`config.mk`:
```
export PLATFORM = asap7
export DESIGN_NAME = perf_halt_mon
export DESIGN_NICKNAME = d
export VERILOG_FILES = /design/src/rtl/perf_halt_mon.sv
export SDC_FILE = /design/constraint.sdc
export NUM_CORES = 1
export LEC_CHECK = 0
export BUFFER_PORTS_ARGS = -buffer_cell BUFx2_ASAP7_75t_R
export CELL_PAD_IN_SITES_DETAIL_PLACEMENT = 2
export CELL_PAD_IN_SITES_GLOBAL_PLACEMENT = 2
export CORE_MARGIN = 1
export CORE_UTILIZATION = 29
export CORNER = TC
export DETAILED_ROUTE_END_ITERATION = 8
export GPL_TIMING_DRIVEN = 1
export PLACE_DENSITY = 0.58
export SYNTH_ARGS = -nofsm -noshare
export SYNTH_HDL_FRONTEND = slang
export SYNTH_SLANG_ARGS = --single-unit
```
`constraint.sdc`:
```
# times in ps, capacitances in fF
create_clock -name clk -period 640 [get_ports clk]
set_input_delay 0 -clock clk [delete_from_list [all_inputs] [get_ports clk]]
set_output_delay 0 -clock clk [all_outputs]
set_load 0.5 [all_outputs]
```
`src/rtl/perf_halt_mon.sv`:
```
// sync_fifo: show-ahead FIFO with registered storage; head valid the cycle after a push.
// Latency: push to visible head is 1 cycle; pop takes effect on the accepting edge.
// Backpressure: push_rdy drops when full unless the head is popped in the same cycle.
module sync_fifo #(
  parameter int W     = 64,
  parameter int DEPTH = 8
) (
  input  logic         clk,
  input  logic         rst_n,
  input  logic         push_vld,
  input  logic [W-1:0] push_dat,
  output logic         push_rdy,
  output logic         pop_vld,
  output logic [W-1:0] pop_dat,
  input  logic         pop_rdy
);
  localparam int AW = $clog2(DEPTH);
  localparam logic [AW:0] PTR_ONE = {{AW{1'b0}}, 1'b1};

  logic [W-1:0] mem [DEPTH];
  logic [AW:0]  wptr, rptr;
  logic [W-1:0] last_dat;
  logic         empty, full, do_push, do_pop;

  always_comb begin
    empty    = (wptr == rptr);
    full     = (wptr[AW] != rptr[AW]) && (wptr[AW-1:0] == rptr[AW-1:0]);
    do_pop   = !empty && pop_rdy;
    push_rdy = !full || pop_rdy;
    do_push  = push_vld && push_rdy;
    pop_vld  = !empty;
    // Once drained, keep showing the last head rather than a stale slot.
    pop_dat  = empty ? last_dat : mem[rptr[AW-1:0]];
  end

  always_ff @(posedge clk) begin
    if (!rst_n) begin
      wptr     <= '0;
      rptr     <= '0;
      last_dat <= '0;
    end else begin
      if (do_push) wptr <= wptr + PTR_ONE;
      if (do_pop) begin
        rptr     <= rptr + PTR_ONE;
        last_dat <= mem[rptr[AW-1:0]];
      end
    end
  end

  always_ff @(posedge clk) begin
    if (do_push) mem[wptr[AW-1:0]] <= push_dat;
  end
endmodule

// perf_halt_mon: counts run/stall cycles, captures the halt-store result, traces other stores.
// Latency: halted/result/counters update 1 cycle after the sampled edge; trace entries 1 cycle.
// Backpressure: trace_ready pops the head; stores arriving while the FIFO is full are dropped.
module perf_halt_mon #(
  parameter int                DATA_W      = 32,
  parameter int                CNT_W       = 32,
  parameter logic [DATA_W-1:0] HALT_ADDR   = 32'h0000_7fff,
  parameter int                TRACE_DEPTH = 8
) (
  input  logic              clk,
  input  logic              rst_n,
  input  logic              memwrite,
  input  logic [DATA_W-1:0] daddr,
  input  logic [DATA_W-1:0] wdata,
  input  logic              stall,
  output logic              halted,
  output logic [DATA_W-1:0] result,
  output logic [CNT_W-1:0]  cycle_cnt,
  output logic [CNT_W-1:0]  stall_cnt,
  output logic              trace_valid,
  output logic [DATA_W-1:0] trace_addr,
  output logic [DATA_W-1:0] trace_data,
  input  logic              trace_ready,
  output logic              trace_overflow
);
  typedef enum logic {RUN, HALTED} state_t;
  typedef struct packed {
    logic [DATA_W-1:0] addr;
    logic [DATA_W-1:0] data;
  } trace_t;

  localparam logic [CNT_W-1:0] CNT_ONE = {{(CNT_W-1){1'b0}}, 1'b1};

  state_t state_q, state_d;
  logic   running, halt_hit, push_vld, push_rdy;
  trace_t push_dat, head;

  always_ff @(posedge clk) begin
    if (!rst_n) state_q <= RUN;
    else        state_q <= state_d;
  end

  always_comb begin
    state_d = state_q;
    if (state_q == RUN && halt_hit) state_d = HALTED;
  end

  always_comb begin
    running = (state_q == RUN);
    halted  = (state_q == HALTED);
  end

  always_comb begin
    halt_hit      = memwrite && (daddr == HALT_ADDR);
    push_vld      = running && memwrite && (daddr != HALT_ADDR);
    push_dat.addr = daddr;
    push_dat.data = wdata;
  end

  always_ff @(posedge clk) begin
    if (!rst_n) begin
      result         <= '0;
      cycle_cnt      <= '0;
      stall_cnt      <= '0;
      trace_overflow <= 1'b0;
    end else if (running) begin
      if (!(&cycle_cnt))         cycle_cnt <= cycle_cnt + CNT_ONE;
      if (stall && !(&stall_cnt)) stall_cnt <= stall_cnt + CNT_ONE;
      if (halt_hit)              result    <= wdata;
      if (push_vld && !push_rdy) trace_overflow <= 1'b1;
    end
  end

  sync_fifo #(
    .W     (2 * DATA_W),
    .DEPTH (TRACE_DEPTH)
  ) u_trace_fifo (
    .clk      (clk),
    .rst_n    (rst_n),
    .push_vld (push_vld),
    .push_dat (push_dat),
    .push_rdy (push_rdy),
    .pop_vld  (trace_valid),
    .pop_dat  (head),
    .pop_rdy  (trace_ready)
  );

  always_comb begin
    trace_addr = head.addr;
    trace_data = head.data;
  end
endmodule

```
`asap7_excerpts/config.mk`:
```
# From asap7/config.mk (excerpt)
# A value set with ?= is a default, which the design's own settings replace.
export DONT_USE_CELLS          = *x1p*_ASAP7* *xp*_ASAP7*
export DONT_USE_CELLS          += SDF* ICG*
export IO_PLACER_H             ?= M4
export IO_PLACER_V             ?= M5
export MIN_ROUTING_LAYER       ?= M2
export MIN_CLK_ROUTING_LAYER   ?= M4
export MAX_ROUTING_LAYER       ?= M7
```
`asap7_excerpts/tech.lef`:
```
# From asap7/lef/asap7_tech_1x_201209.lef (excerpt)
LAYER M2
  TYPE ROUTING ;
  DIRECTION HORIZONTAL ;
  WIDTH 0.018 ;
  PITCH 0.045 0.036 ;
END M2
LAYER M3
  TYPE ROUTING ;
  DIRECTION VERTICAL ;
  PITCH 0.036 ;
  WIDTH 0.018 ;
END M3
LAYER M4
  TYPE ROUTING ;
  DIRECTION HORIZONTAL ;
  PITCH 0.048 ;
  WIDTH 0.024 ;
END M4
LAYER M5
  TYPE ROUTING ;
  DIRECTION VERTICAL ;
  PITCH 0.048 ;
  WIDTH 0.024 ;
END M5
LAYER M6
  TYPE ROUTING ;
  DIRECTION HORIZONTAL ;
  PITCH 0.064 ;
  WIDTH 0.032 ;
END M6
LAYER M7
  TYPE ROUTING ;
  DIRECTION VERTICAL ;
  PITCH 0.064 ;
  WIDTH 0.032 ;
  TYPE ROUTING ;
  DIRECTION VERTICAL ;
END M7
# From asap7/lef/asap7sc7p5t_28_R_1x_220121a.lef (excerpt)
SITE asap7sc7p5t
  CLASS CORE ;
  SIZE 0.054 BY 0.270 ;
END asap7sc7p5t
```
`asap7_excerpts/setRC.tcl`:
```
# From asap7/setRC.tcl (excerpt)
# Resistance in kohm and capacitance in fF, per um of wire. Final timing uses extracted values instead.
set_layer_rc -layer M2 -resistance 4.62311E-02 -capacitance 1.84542E-01
set_layer_rc -layer M3 -resistance 3.63251E-02 -capacitance 1.53955E-01
set_layer_rc -layer M4 -resistance 2.03083E-02 -capacitance 1.89434E-01
set_layer_rc -layer M5 -resistance 1.93005E-02 -capacitance 1.71593E-01
set_layer_rc -layer M6 -resistance 1.18619E-02 -capacitance 1.76146E-01
set_layer_rc -layer M7 -resistance 1.25311E-02 -capacitance 1.47030E-01
set_wire_rc -signal -resistance 3.23151E-02 -capacitance 1.73323E-01
set_wire_rc -clock -resistance 5.13971E-02 -capacitance 1.44549E-01
```
`asap7_excerpts/cells.lib`:
```
/* Parts of the Liberty data used for synthesis and timing (excerpt, values as in the source). It
   holds, for a selection of cell families, the type with the most instances after synthesis of the
   first run. Some cells of the worst setup path after layout of the first run are included. Some of
   that path's arcs have their delay table, in full. Of an arc's conditions, only those that set its
   delay on the path are kept. Further tables are examples, with their first few index points only.
   All files have the units and conditions of the first. Everything else is left out. */
/* asap7/lib/NLDM/asap7sc7p5t_INVBUF_RVT_TT_nldm_220122.lib.gz */
library (asap7sc7p5t_INVBUF_RVT_TT_nldm_211120) {
  delay_model : table_lookup;
  capacitive_load_unit (1,ff);
  leakage_power_unit : "1pW";
  time_unit : "1ps";
  voltage_unit : "1V";
  input_threshold_pct_fall : 50;
  input_threshold_pct_rise : 50;
  nom_temperature : 25;
  nom_voltage : 0.7;
  output_threshold_pct_fall : 50;
  output_threshold_pct_rise : 50;
  slew_lower_threshold_pct_fall : 10;
  slew_lower_threshold_pct_rise : 10;
  slew_upper_threshold_pct_fall : 90;
  slew_upper_threshold_pct_rise : 90;
  operating_conditions (PVT_0P7V_25C) {
    process : 1;
    temperature : 25;
    voltage : 0.7;
  }
  lu_table_template (delay_template_7x7_x1) {
    variable_1 : input_net_transition;
    variable_2 : total_output_net_capacitance;
  }
  cell (BUFx2_ASAP7_75t_R) {
    area : 0.0729;
    leakage_power () {
      value : 136.426;
    }
    pin (Y) {
      direction : output;
      function : "A";
      timing () {
        related_pin : "A";
        timing_sense : positive_unate;
        timing_type : combinational;
        cell_fall (delay_template_7x7_x1) {
          index_1 ("5, 10, 20, 40, 80, 160, 320");
          index_2 ("1.44, 2.88, 5.76, 11.52, 23.04, 46.08, 92.16");
          values ( \
            "18.469, 21.5177, 26.7805, 36.4587, 55.2937, 92.8053, 167.651", \
            "20.1543, 23.2247, 28.4881, 38.1668, 57.0363, 94.5265, 169.396", \
            "23.8343, 26.8191, 32.0155, 41.7962, 60.6564, 98.2173, 173.081", \
            "30.2713, 33.4216, 38.7057, 48.4234, 67.1997, 104.667, 179.54", \
            "39.1506, 42.5447, 48.1008, 57.9234, 76.8625, 114.324, 189.127", \
            "51.4428, 55.2048, 61.1634, 71.2342, 90.1515, 127.804, 202.553", \
            "67.8243, 72.1925, 78.8022, 89.4095, 108.375, 145.638, 220.33" \
          );
        }
      }
    }
    pin (A) {
      direction : input;
      capacitance : 0.534279;
    }
  }
  cell (INVx1_ASAP7_75t_R) {
    area : 0.04374;
    leakage_power () {
      value : 51.1588;
    }
    pin (Y) {
      direction : output;
      function : "!A";
    }
    pin (A) {
      direction : input;
      capacitance : 0.619928;
    }
  }
}
/* asap7/lib/NLDM/asap7sc7p5t_OA_RVT_TT_nldm_211120.lib.gz */
library (asap7sc7p5t_OA_RVT_TT_nldm_211120) {
  lu_table_template (delay_template_7x7_x1) {
    variable_1 : input_net_transition;
    variable_2 : total_output_net_capacitance;
  }
  cell (OA21x2_ASAP7_75t_R) {
    area : 0.10206;
    leakage_power () {
      value : 177.822;
    }
    pin (Y) {
      direction : output;
      function : "(A1 * B) + (A2 * B)";
      timing () {
        related_pin : "B";
        timing_sense : positive_unate;
        timing_type : combinational;
        when : "(A1 * !A2)";
        cell_fall (delay_template_7x7_x1) {
          index_1 ("5, 10, 20, 40, 80, 160, 320");
          index_2 ("1.44, 2.88, 5.76, 11.52, 23.04, 46.08, 92.16");
          values ( \
            "16.9089, 19.8966, 25.0504, 34.6623, 53.4749, 90.9577, 165.795", \
            "18.7101, 21.695, 26.8477, 36.534, 55.3382, 92.8392, 167.642", \
            "22.3075, 25.2924, 30.4652, 40.0904, 58.9273, 96.4172, 171.268", \
            "28.3945, 31.4929, 36.7573, 46.3906, 65.257, 102.726, 177.593", \
            "36.7889, 40.1235, 45.6043, 55.4034, 74.2957, 111.751, 186.578", \
            "48.1863, 51.918, 57.7729, 67.7989, 86.6876, 124.128, 198.964", \
            "63.6884, 67.9923, 74.4557, 84.8882, 103.901, 141.344, 216.153" \
          );
        }
      }
    }
    pin (A1) {
      direction : input;
      capacitance : 0.554684;
    }
    pin (A2) {
      direction : input;
      capacitance : 0.584891;
    }
    pin (B) {
      direction : input;
      capacitance : 0.572654;
    }
  }
}
/* asap7/lib/NLDM/asap7sc7p5t_SEQ_RVT_TT_nldm_220123.lib */
library (asap7sc7p5t_SEQ_RVT_TT_nldm_220123) {
  power_lut_template (passive_power_template_7x1) {
    variable_1 : input_transition_time;
  }
  cell (DFFHQNx1_ASAP7_75t_R) {
    area : 0.2916;
    leakage_power () {
      value : 229.737;
    }
    pin (QN) {
      direction : output;
      function : "IQN";
    }
    pin (CLK) {
      direction : input;
      capacitance : 0.474736;
      internal_power () {
        when : "(!D * !QN)";
        fall_power (passive_power_template_7x1) {
          index_1 ("5, 10");
          values ( \
            "0.573837, 0.570405" \
          );
        }
      }
    }
    pin (D) {
      direction : input;
      capacitance : 0.558822;
    }
    ff (IQN,IQNN) {
      clocked_on : "CLK";
      next_state : "!D";
    }
  }
}
/* asap7/lib/NLDM/asap7sc7p5t_SIMPLE_RVT_TT_nldm_211120.lib.gz */
library (asap7sc7p5t_SIMPLE_RVT_TT_nldm_211120) {
  power_lut_template (power_template_7x7_x1) {
    variable_1 : input_transition_time;
    variable_2 : total_output_net_capacitance;
  }
  cell (NAND2x1_ASAP7_75t_R) {
    area : 0.08748;
    leakage_power () {
      value : 91.2355;
    }
    pin (Y) {
      direction : output;
      function : "(!A) + (!B)";
      internal_power () {
        related_pin : "B";
        rise_power (power_template_7x7_x1) {
          index_1 ("5, 10, 20");
          index_2 ("0.72, 1.44");
          values ( \
            "0.193895, 0.201608", \
            "0.186267, 0.19231", \
            "0.178721, 0.183319" \
          );
        }
      }
    }
    pin (A) {
      direction : input;
      capacitance : 0.990183;
    }
    pin (B) {
      direction : input;
      capacitance : 0.990331;
    }
  }
}
```
======== Yosys cells after proc, flatten, opt, wreduce, memory -nomap -nowiden ========
Memory sizes are Yosys's and may differ from the RTL's. A register that Yosys moved wholly into a read port is not among the register bits.
Cells that the tools add are included.
storage, ports and cells
  flip-flop bits (word level) ............. 170
  bits in writable memories ............... 512
  bits of input ports ..................... 69
  memories ................................ 1
memories
  name              words  width  read ports  clocked after memory_dff  write ports  RTL line  source
  u_trace_fifo.mem  8      64     1           1                         1            20        logic [W-1:0] mem [DEPTH];
cells by class
  add/sub/neg operators ................... 4
  equality and inequality tests ........... 5
  multiplexer cells ....................... 5
  bitwise logic cells ..................... 2
  reductions and logical operators ........ 20
operators with widths
  kind                                                   number
  adder 32 x 1 -> 32 bit, second input constant          2
  2-to-1 mux 64 bit                                      1
  AND reduction 32 bit                                   2
  equality test 32 x 15 -> 1 bit, second input constant  1
  != test 32 x 15 -> 1 bit, second input constant        1
  logical AND 1 bit                                      9
  adder 4 x 1 -> 4 bit, second input constant            2
  AND reduction 2 bit                                    4
  2-to-1 mux 3 bit                                       2
  equality test 4 bit                                    1
  zero test 1 bit                                        4
  equality test 3 bit                                    1
  2-to-1 mux 1 bit                                       2
  NOT 1 bit                                              2
  logical OR 1 bit                                       1
  != test 1 bit                                          1

======== Longest topological paths before layout ========
Gate-level depths: netlist of the first run.
  depth after elaboration ................. 7
  gate-level depth with buffers ........... 10

======== Hierarchy ========
A second synthesis of the first run with hierarchy kept.
unflattened totals
  cell total of the unflattened synthesis .. 3898
  area total of the unflattened synthesis .. 509.556 µm²
modules (own cells, without submodules)
  module         instances  cells each  area an instance (µm²)  sequential area each (µm²)
  sync_fifo      1          3329        438.173                 171.169
  perf_halt_mon  1          569         71.384                  28.577

======== Worst setup path after synthesis of the first run ========
Ideal clock, no wire load.
  path kind ............................... reg-to-reg
  start ................................... register stall_cnt[4]
  end ..................................... register stall_cnt[31]
  setup time .............................. 21.2 ps
  data arrival time ....................... 318.2 ps
  data required time ...................... 618.8 ps
  setup slack ............................. 300.7 ps
  stages on the path, launching flop included .. 7
  path buffers ............................ 0
  clock period less this slack ............ 339.3 ps
  cell sequence ........................... DFFHQNx1 > OR4x1 > OR4x1 > OR4x1 > OR4x1 > OR4x1 > AOI21x1
between the ends
  cells in the longest elaborated chain, start to end .. 4
ends and longest elaborated chain
  element                                                                         RTL line  source
  from (decl)                                                                     73        output logic [CNT_W-1:0] stall_cnt,
  from (signal assigned)                                                          122       if (stall && !(&stall_cnt)) stall_cnt <= stall_cnt + CNT_ONE;
  parallel branches: the longest is 4 deep, another holds adder 32 x 1 -> 32 bit  --
Parallel ways; which one is timed is not known.
A chain may end at the register's enable or synchronous reset.

======== The excerpt's cells in the synthesized netlist of the first run ========
instances and area
  cell type         number  area (µm²)
  NAND2x1           860     75.233
  DFFHQNx1          685     199.746
  OA21x2            575     58.684
  INVx1             298     13.035
  BUFx2             254     18.517
  other types (24)  984     104.553
  total             3656    469.768

======== Cell delays on the worst setup path of the routed design of the first run ========
Loads are pin plus wire capacitance. Wire resistance can move a delay away from a plain table lookup.
start of the path
  path kind ............................... reg-to-output
  launch clock arrival .................... 99.9 ps
arc by arc
  cell type  arc      edges       wire delay to the input (ps)  input slew (ps)  fanout  load (fF)  cell delay (ps)
  DFFHQNx3   CLK->QN  rise->fall  0.0                           16.0             3       3.75       76.6
  BUFx10     A->Y     fall->fall  0.2                           34.4             53      50.09      36.4
  BUFx24     A->Y     fall->fall  37.0                          122.1            83      74.71      59.6
  BUFx3      A->Y     fall->fall  38.7                          130.0            45      39.12      80.7
  OA211x2    A2->Y    fall->fall  13.7                          112.6            1       0.77       57.5
  OR3x1      C->Y     fall->fall  0.1                           14.9             1       0.68       29.9
  OA21x2     B->Y     fall->fall  0.1                           15.7             2       2.74       23.1
  NAND2x1    B->Y     fall->rise  0.8                           20.3             1       1.29       16.1
  OAI21x1    B->Y     rise->fall  0.1                           47.5             1       0.74       16.9
  BUFx2      A->Y     fall->fall  0.1                           31.5             1       0.82       26.2
end of the path
  data arrival time ....................... 613.9 ps
  data required time ...................... 640.0 ps
  setup slack ............................. 26.1 ps

==> results of run 1 <==
## final timing paths
| kind | start | to | slack [ps] | depth (start not counted) |
|---|---|---|---|---|
| setup reg to reg | flop | u_trace_fifo.last_dat[59] | 140 | 7 |
| hold / removal | wdata[23] | u_trace_fifo.mem[0][23] | 9 | 6 |
| setup / recovery | flop | trace_addr[27] | 26 | 9 |
| hold reg to reg | stall_cnt[31] | stall_cnt[31] | 61 | 1 |
## final cells by class
type	count	area share [%]
repair buffers	637	9.54
flip-flops and latches	685	38.4
inverters	298	2.52
well taps	371	2.08
clock buffers	72	3.41
clock inverters	6	0.162
multi-input cells	2331	43.9
## worst max-delay path, stage by stage, from the launching register on
cell and delay (ps):
DFFHQNx3 77, BUFx10 36, BUFx24 60, BUFx3 81, OA211x2 58, OR3x1 30
OA21x2 23, NAND2x1 16, OAI21x1 17, BUFx2 26
## metal layers
metal	wire (um)	global-route usage, %
M2	5500	19.4
M3	6140	17.4
M4	331	0.995
M5	268	1.31
M6	0	0
M7	0	0
## cell usage after synthesis, types with 14 or more instances
library cell / n
NAND2x1: 860
DFFHQNx1: 685
OA21x2: 575
INVx1: 298
OA211x2: 295
BUFx2: 254
OAI21x1: 153
AO21x1: 99
OR3x1: 99
OR2x2: 80
BUFx3: 62
AND3x1: 43
OR4x1: 40
AND2x2: 22
XNOR2x2: 15
OR5x1: 14
## state kept, by name, summed over array words and instances (netlist names), named ones only
| register | count |
|---|---|
| cycle_cnt | 32 |
| u_trace_fifo.wptr | 4 |
| u_trace_fifo.rptr | 4 |
| u_trace_fifo.mem | 512 |
| trace_overflow | 1 |
| halted | 1 |
| u_trace_fifo.last_dat | 64 |
| stall_cnt | 32 |
| result | 32 |
## logic make-up (layout without fill, tap and decap cells)
family | count (synthesis) | after routing | share of synthesized area [%]
buffers and inverters | 640 | 1013 | 8.75
flip-flops | 685 | 685 | 42.5
AO/OA/AOI/OAI | 1130 | 1130 | 25.7
AND/OR/NAND/NOR | 1177 | 1177 | 22.3
XOR/XNOR | 24 | 24 | 0.826
## cells in the final DEF, fill, tap and decap left out, types with 2 or more instances in the layout
master	netlist	layout
AND3x1	43	43
AO21x1	99	99
OR4x1	40	40
OA211x2	295	295
BUFx3	62	13
XNOR2x2	15	15
AND5x1	2	2
OR5x1	14	14
OR3x1	99	99
OA21x2	575	575
AND4x1	3	3
DFFHQNx1	685	682
OAI21x1	153	153
BUFx8	0	5
XOR2x2	7	7
BUFx4f	13	7
DFFHQNx3	0	2
XNOR2x1	2	2
AOI21x1	7	7
INVx1	298	295
BUFx24	0	6
NAND2x1	860	860
NOR3x1	6	6
BUFx2	254	607
OR2x2	80	80
BUFx6f	7	18
AND2x2	22	22
INVx3	0	3
BUFx16f	0	38
NOR2x1	6	6
INVx5	0	2
BUFx10	0	14
## what timing repair did
item                                   CTS  global route
endpoints found under the hold margin  603             0
hold buffers                           367             0
gates resized for setup                  0             0
## stage by stage
stage          setup slack, ps  util (%)  hold WS (ps)
3_5_place_dp               183      29.6          37.8
5_1_grt                   1.61      32.5          1.91
6_report                  26.1      32.5          9.48
3_3_place_gp               184      29.6          37.9
2_1_floorplan              301         -          10.8
4_1_cts                   61.1      32.4        0.0479
## power breakdown
group | switching [uW] | internal (uW)
sequential | 174 | 1640
combinational | 560 | 721
clock | 481 | 579
==> metrics.yaml, run 1 <==
gp_congestion: 0.523
crit_fanout: 83
worstSetupStartpointType: "flop"
chipHeight_um: 42.2
cts_buffers: 43
cts_tree: "done"
path_clk_slew_ps: 18
drt_iter0_markers: 603
place_area_um2: 475
async_reset_ff_share_pct: 0
violations: "max-slew violations"
finalPower_uw: 4160
rsz0062_at_grt: "false"
hp-class: "in2reg"
syn_area_um2: 470
postSynthCellCount: 3656
rows: 148
outcome: "complete, but fails checks"
synth_top_area_share_pct: 42.5
drive_above_1_share_pct: 42.6
die_x_um: 42.2
final.setup.tns_ps: 0
finalMaxSlewViolations: 18
end_kind: "output pin"
grt_pass1_wl_um: 18300
placed_cells: 3953
core_area_um2: 1610
vdd_drop_max_mv: 2.37
routedWlPerCell_um: 2.78
dieArea_um2: 1780
powerDensity_nw_per_um2: 7980
overflow: 0
timing.final.hold_violations: 0
post-cts-setup-buffer-count: 0
cts_max_level: 2
synth_warnings: 1
grt_max_degree: 142
cap_violations: 0
synth.distinct_cells: 29
stdcell_count: 4400
vias: 32360
crit_type: "reg2out"
cts.path.max_buffers: 3
crit_arrival_ps: 614
fmax_mhz: 1630
multi_input_area_um2: 229
via_per_inst: 7.35
fill_cells: 8883
ys_seq_area_share_pct: 42.5
yosys_register_bits: 685
antennaDiodeCount: 0
worst_clock_skew_ps: 11.7
synth.avg_cell_area_um2: 0.128
first_global_vias: 31329
cts_sinks: 685
synth.largest_area_cell: "DFFHQNx1"
syn2layout_area_growth_pct: 10.9
ant_nets: 0
drtPass1Iterations: 4
port_buffers: 231
final_nets: 4065
clockRootBuffer: "BUFx8"
synth_area_leaders: "DFFHQNx1, NAND2x1, OA21x2"
drc: 0
synth_nets: 3725
synth_top_flop_cell: "DFFHQNx1"
fin_crit_sh_pct: 95.9
slew_headroom_pct: -3.27
period_minus_slack_ps: 614
design_area_um2: 521
worstPathRequired_ps: 640
clk_latency_ps: 102
wirelength_um: 12200
ioPinCount: 232
worst_pin_slew_ps: 330
setup_violations: 0
grtUsageTotal_pct: 8.09
p_leak_uw: 0.491
start_util_pct: 29.3
regArea_um2: 200
dp.final_hpwl_um: 7050
Note: power is estimated with default switching activity, not from simulation.
==> run 2: changes to the inputs <==
==> config.mk (replaced) <==
export PLATFORM = asap7
export DESIGN_NAME = perf_halt_mon
export DESIGN_NICKNAME = d
export VERILOG_FILES = /design/src/rtl/perf_halt_mon.sv
export SDC_FILE = /design/constraint.sdc
export NUM_CORES = 1
export LEC_CHECK = 0
export CELL_PAD_IN_SITES_DETAIL_PLACEMENT = 2
export CELL_PAD_IN_SITES_GLOBAL_PLACEMENT = 2
export CORE_MARGIN = 1
export CORE_UTILIZATION = 29
export CORNER = TC
export DETAILED_ROUTE_END_ITERATION = 8
export DONT_BUFFER_PORTS = 1
export GPL_TIMING_DRIVEN = 1
export PLACE_DENSITY = 0.56
export SYNTH_ARGS = -nofsm -noshare
export SYNTH_HDL_FRONTEND = slang
export SYNTH_SLANG_ARGS = --single-unit
==> run 2 against run 1 <==
The flow now finishes without violations. Worst hold slack improved by 1.0 ps. Clock skew is 0.38 ps lower. Utilization is 0.36 points lower. Sequential power about the same. Setup slack better by 93 ps. Non-clock buffer count down 62. Combinational power decreased by 5%. Design area fell by 1.1%. Flip-flop and latch count unchanged. Die area unchanged. Via count shrank 0.42%. Largest cell class unchanged. Largest power group unchanged. Highest routed layer unchanged.
==> metrics.yaml, run 2 (synthesis results as in run 1) <==
fmax_mhz: 1920
rsz0062_at_grt: "false"
port_buffers: 0
routedWlPerCell_um: 2.86
reg2reg_from: "u_trace_fifo.wptr[2]"
use_m2_pct: 19.7
drive_above_1_share_pct: 41.8
dp.final_hpwl_um: 7030
grt_max_degree: 132
rows: 148
clockRootBuffer: "BUFx8"
design_area_um2: 515
syn2layout_area_growth_pct: 9.69
ant_nets: 0
via_per_inst: 7.43
fin_crit_sh_pct: 81.4
period_minus_slack_ps: 521
overflow: 0
final_nets: 4003
crit_type: "reg2out"
first_global_vias: 31190
cts.path.max_buffers: 3
hold_buffers: 531
cts_sinks: 685
core_area_um2: 1610
cts_max_level: 2
powerDensity_nw_per_um2: 7970
antennaDiodeCount: 0
chipHeight_um: 42.2
final_cell_mix: "NAND2x1, DFFHQNx1, OA21x2"
worst_pin_slew_ps: 318
crit_fanout: 131
layout_commonest_cell: "NAND2x1"
cts_buffers: 43
grt.busiest_layer: "M2"
cts_tree: "done"
post-cts-setup-buffer-count: 0
drc: 0
drt_iter0_markers: 503
ioPinCount: 232
clk_latency_ps: 105
grtUsageTotal_pct: 8.17
end_kind: "output pin"
grt_pass1_wl_um: 18400
outcome: "finished, final reports clean"
slew_headroom_pct: 0.576
finalMaxSlewViolations: 0
path_clk_slew_ps: 17
wl_m2_um: 5610
die_x_um: 42.2
wl_m3_um: 6080
grt_util_m3_pct: 17.2
start_util_pct: 29.3
place_area_um2: 458
p_leak_uw: 0.481
vdd_drop_max_mv: 2.73
crit_arrival_ps: 521
final.setup.tns_ps: 0
drtPass1Iterations: 4
stdcell_count: 4339
grtUsagem4_pct: 1.44
hp-class: "in2reg"
largest_reg_flops: 512
dieArea_um2: 1780
worstPathRequired_ps: 640
worst_clock_skew_ps: 11.3
vias: 32223
wirelength_um: 12400
worstSetupStartpointType: "flop"
setup_violations: 0
gp_congestion: 0.525
hp-start: "wdata[3]"
placed_cells: 3729
cap_violations: 0
timing.final.hold_violations: 0
hold_slack_ps: 10.5
wl_m4_um: 477
-- run 2: metrics by stage --
step	total power, uW	setup WS [ps]	util, %
2_1_floorplan	2890	301	-
3_3_place_gp	2990	203	28.5
3_5_place_dp	3000	200	28.5
4_1_cts	4150	114	32.1
5_1_grt	4260	85.5	32.1
6_report	4110	119	32.1
-- run 2: worst paths after layout --
path	end	slack, ps	cells past startpoint
worst min-delay path	u_trace_fifo.mem[4][3]	10	6
worst max-delay path	trace_data[2]	119	6
worst max register to register	u_trace_fifo.mem[2][14]	182	8
worst min register to register	stall_cnt[31]	59	1
-- run 2: power by group --
part / total (uW) / switching [uW] / leakage [uW] / internal (uW)
combinational: 1220 / 547 / 0.301 / 677
clock: 1060 / 488 / 0.0282 / 576
sequential: 1820 / 177 / 0.152 / 1640
-- run 2: critical path, cell delays in order (launching register included) --
cell and delay [ps]:
DFFHQNx3 113, BUFx10 63, OA211x2 78, OR3x1 32, OA21x2 22, NAND2x1 15, OAI21x1 20
-- run 2: layer usage --
metal / part of all wire, % / vias up
M1: - / 12623
M2: 45 / 18606
M3: 49 / 754
M4: 3.8 / 240
M5: 2.1 / 0
M6: 0 / 0
M7: 0 / -
-- run 2: final cells by class --
cell class	instances	area [um2]
fillers	8872	1090
inverters	298	13.1
well taps	371	10.8
multi-input cells	2331	229
clock buffers	69	17.5
clock inverters	10	1.04
flip-flops and latches	685	200
repair buffers	575	44.1
==> run 3: changes to the inputs <==
--- a/config.mk
+++ b/config.mk
@@ -5,6 +5,7 @@
 export SDC_FILE = /design/constraint.sdc
 export NUM_CORES = 1
 export LEC_CHECK = 0
+export ABC_AREA = 1
 export CELL_PAD_IN_SITES_DETAIL_PLACEMENT = 2
 export CELL_PAD_IN_SITES_GLOBAL_PLACEMENT = 2
 export CORE_MARGIN = 1
==> constraint.sdc (replaced) <==
# times in ps, capacitances in fF
create_clock -name clk -period 540 [get_ports clk]
set_input_delay 0 -clock clk [delete_from_list [all_inputs] [get_ports clk]]
set_output_delay 0 -clock clk [all_outputs]
set_load 0.5 [all_outputs]
==> run 3 against run 2 <==
Sequential share of layout area decreased by 8.5 points. Clock power increased by 51%. Flip-flop and latch count unchanged. Total power increased by 16%. Final cell count increased by 27%. Utilization decreased by 0.54 points. Area after synthesis increased by 30%. Critical path type is now reg2reg.
==> metrics.yaml, run 3 <==
cts_tree: "done"
crit_chain: "AND2x2 > BUFx2 > OAI21x1 > NOR2x2 > BUFx6f > NAND3x1 > BUFx2 > NAND2x1 > BUFx2"
grtUsagem4_pct: 1.21
synth.distinct_cells: 31
stdcell_count: 5516
synth_warnings: 1
clk_latency_ps: 97
die_x_um: 48.0
final_nets: 5129
largest_reg_flops: 512
synth_nets: 4910
grt_pass1_wl_um: 26000
p_leak_uw: 0.567
path_clk_slew_ps: 17
first_global_vias: 41236
setup_violations: 0
dp.final_hpwl_um: 9960
placed_cells: 4917
drive_above_1_share_pct: 21.1
grtUsageTotal_pct: 9.25
drt_iter0_markers: 443
final_cell_mix: "AO21x1, DFFHQNx1, INVx1"
via_per_inst: 7.66
port_buffers: 0
finalMaxSlewViolations: 0
dieArea_um2: 2300
grt_util_m3_pct: 19.9
gp_congestion: 0.527
hold_depth: 8
wl_m4_um: 636
worstSetupStartpointType: "flop"
outcome: "finished, final reports clean"
synthTopCellsByCount: "AO21x1, DFFHQNx1, INVx1"
drc: 0
timing.final.hold_violations: 0
crit_path_frequent_cell: "BUFx2"
cpLargestDelayFamily: "simple AND/OR/NAND/NOR gates"
synth_area_leaders: "DFFHQNx1, NAND3x1, AO21x1"
use_m2_pct: 22.1
layout_commonest_cell: "AO21x1"
critPathBufInv: 4
utilization_pct: 31.6
grt.busiest_layer: "M2"
period_minus_slack_ps: 463
crit_type: "reg2reg"
wirelength_um: 18000
reg2reg_from: "halted"
cts.path.max_buffers: 3
reg2reg_to: "u_trace_fifo.mem[4][8]"
crit_path_top_delay_cell: "DFFHQNx1"
final.setup.tns_ps: 0
start_util_pct: 29.2
cap_violations: 0
clockRootBuffer: "BUFx16f"
powerDensity_nw_per_um2: 7210
syn2layout_area_growth_pct: 7.92
worstPathRequired_ps: 625
synth.largest_area_cell: "DFFHQNx1"
cts_sinks: 685
end_kind: "flop"
synth_top_area_share_pct: 32.6
chipHeight_um: 48.0
core_area_um2: 2090
overflow: 0
max_stage_delay_ps: 95
hp-class: "in2reg"
yosys_register_bits: 685
worst_pin_slew_ps: 249
rsz0062_at_grt: "false"
grt_max_degree: 99
crit_arrival_ps: 547
fmax_mhz: 2160
fin_crit_sh_pct: 85.7
postSynthCellCount: 4841
wl_m2_um: 7980
antennaDiodeCount: 0
slew_headroom_pct: 22.3
async_reset_ff_share_pct: 0
vdd_drop_max_mv: 2.97
cts_max_level: 2
yosysMostFrequentCell: "AO21x1"
vias: 42269
synth.avg_cell_area_um2: 0.127
hp-start: "daddr[15]"
syn_area_um2: 612
wl_m3_um: 9080
cts_buffers: 45
ioPinCount: 232
ant_nets: 0
crit_fanout: 46
hold_slack_ps: 14.5
r2r_cells: 9
worst_clock_skew_ps: 12.2
rrSetupSlack_ps: 77
routedWlPerCell_um: 3.27
cts_resized: 0
rows: 169
ys_seq_area_share_pct: 32.6
drtPass1Iterations: 4
synth_top_flop_cell: "DFFHQNx1"
hold_path_end: "u_trace_fifo.wptr[2]"
-- run 3: cells by family after synthesis --
| kind of cell | count (synthesis) | synth area share [%] |
|---|---|---|
| xor gates and xnor gates | 15 | 0.393 |
| buffers and inverters | 1106 | 11.3 |
| and+or+nand+nor | 1507 | 30.2 |
| AOI/OAI and AO/OA | 1528 | 25.5 |
| DFF | 685 | 32.6 |
-- run 3: tightest hold or removal path, cell delays in order --
cell	delay (ps)
NOR2x2	8
NAND2x2	8
NOR2x1	13
NAND2x1	13
OAI21x1	19
NOR2x2	29
OAI21x1	15
AOI21x1	10
-- run 3: what timing repair did --
item	4_1_cts	5_1_grt
setup buffers	0	0
hold buffers	519	0
endpoints found under the hold margin	651	0
-- run 3: how the worst max path moves through the flow --
stage	slack (ps)	end	cells past startpoint	start
floorplan	229	cycle_cnt[28]	9	cycle_cnt[0]
global placement	90	u_trace_fifo.mem[7][55]	5	u_trace_fifo.wptr[0]
detailed placement	138	u_trace_fifo.mem[3][48]	9	u_trace_fifo.wptr[0]
CTS	63	trace_addr[29]	7	flop
global route	55	trace_addr[29]	7	flop
finish	77	u_trace_fifo.mem[4][8]	9	halted
-- run 3: stage by stage --
| stage | power (uW) | setup slack (ps) | cell area, um2 |
|---|---|---|---|
| detailed placement | 3120 | 138 | 598 |
| global placement | 3110 | 90.1 | 598 |
| floorplan | 3030 | 229 | 612 |
| global route | 4930 | 54.9 | 661 |
| finish | 4770 | 77.4 | 661 |
| CTS | 4810 | 63.5 | 661 |
-- run 3: power by group --
part	total, uW	internal (uW)	leakage (uW)	switching (uW)
clock	1600	989	0.0391	612
combinational	1200	464	0.375	737
sequential	1960	1850	0.153	115
total	4770	3300	0.567	1460
-- run 3: metal layers --
layer | part of all wire, % | up-vias
M1 | - | 15988
M2 | 44 | 25035
M3 | 50 | 1004
M4 | 3.5 | 242
M5 | 1.8 | 0
M6 | 0 | 0
M7 | 0 | -
-- run 3: cell type report --
class,instances,area (um2)
clock buffers,73,24.0
well taps,423,12.3
multi-input cells,3050,344
inverters,659,29.4
repair buffers,619,51.0
fillers,11468,1430
clock inverters,7,0.700
flip-flops and latches,685,200
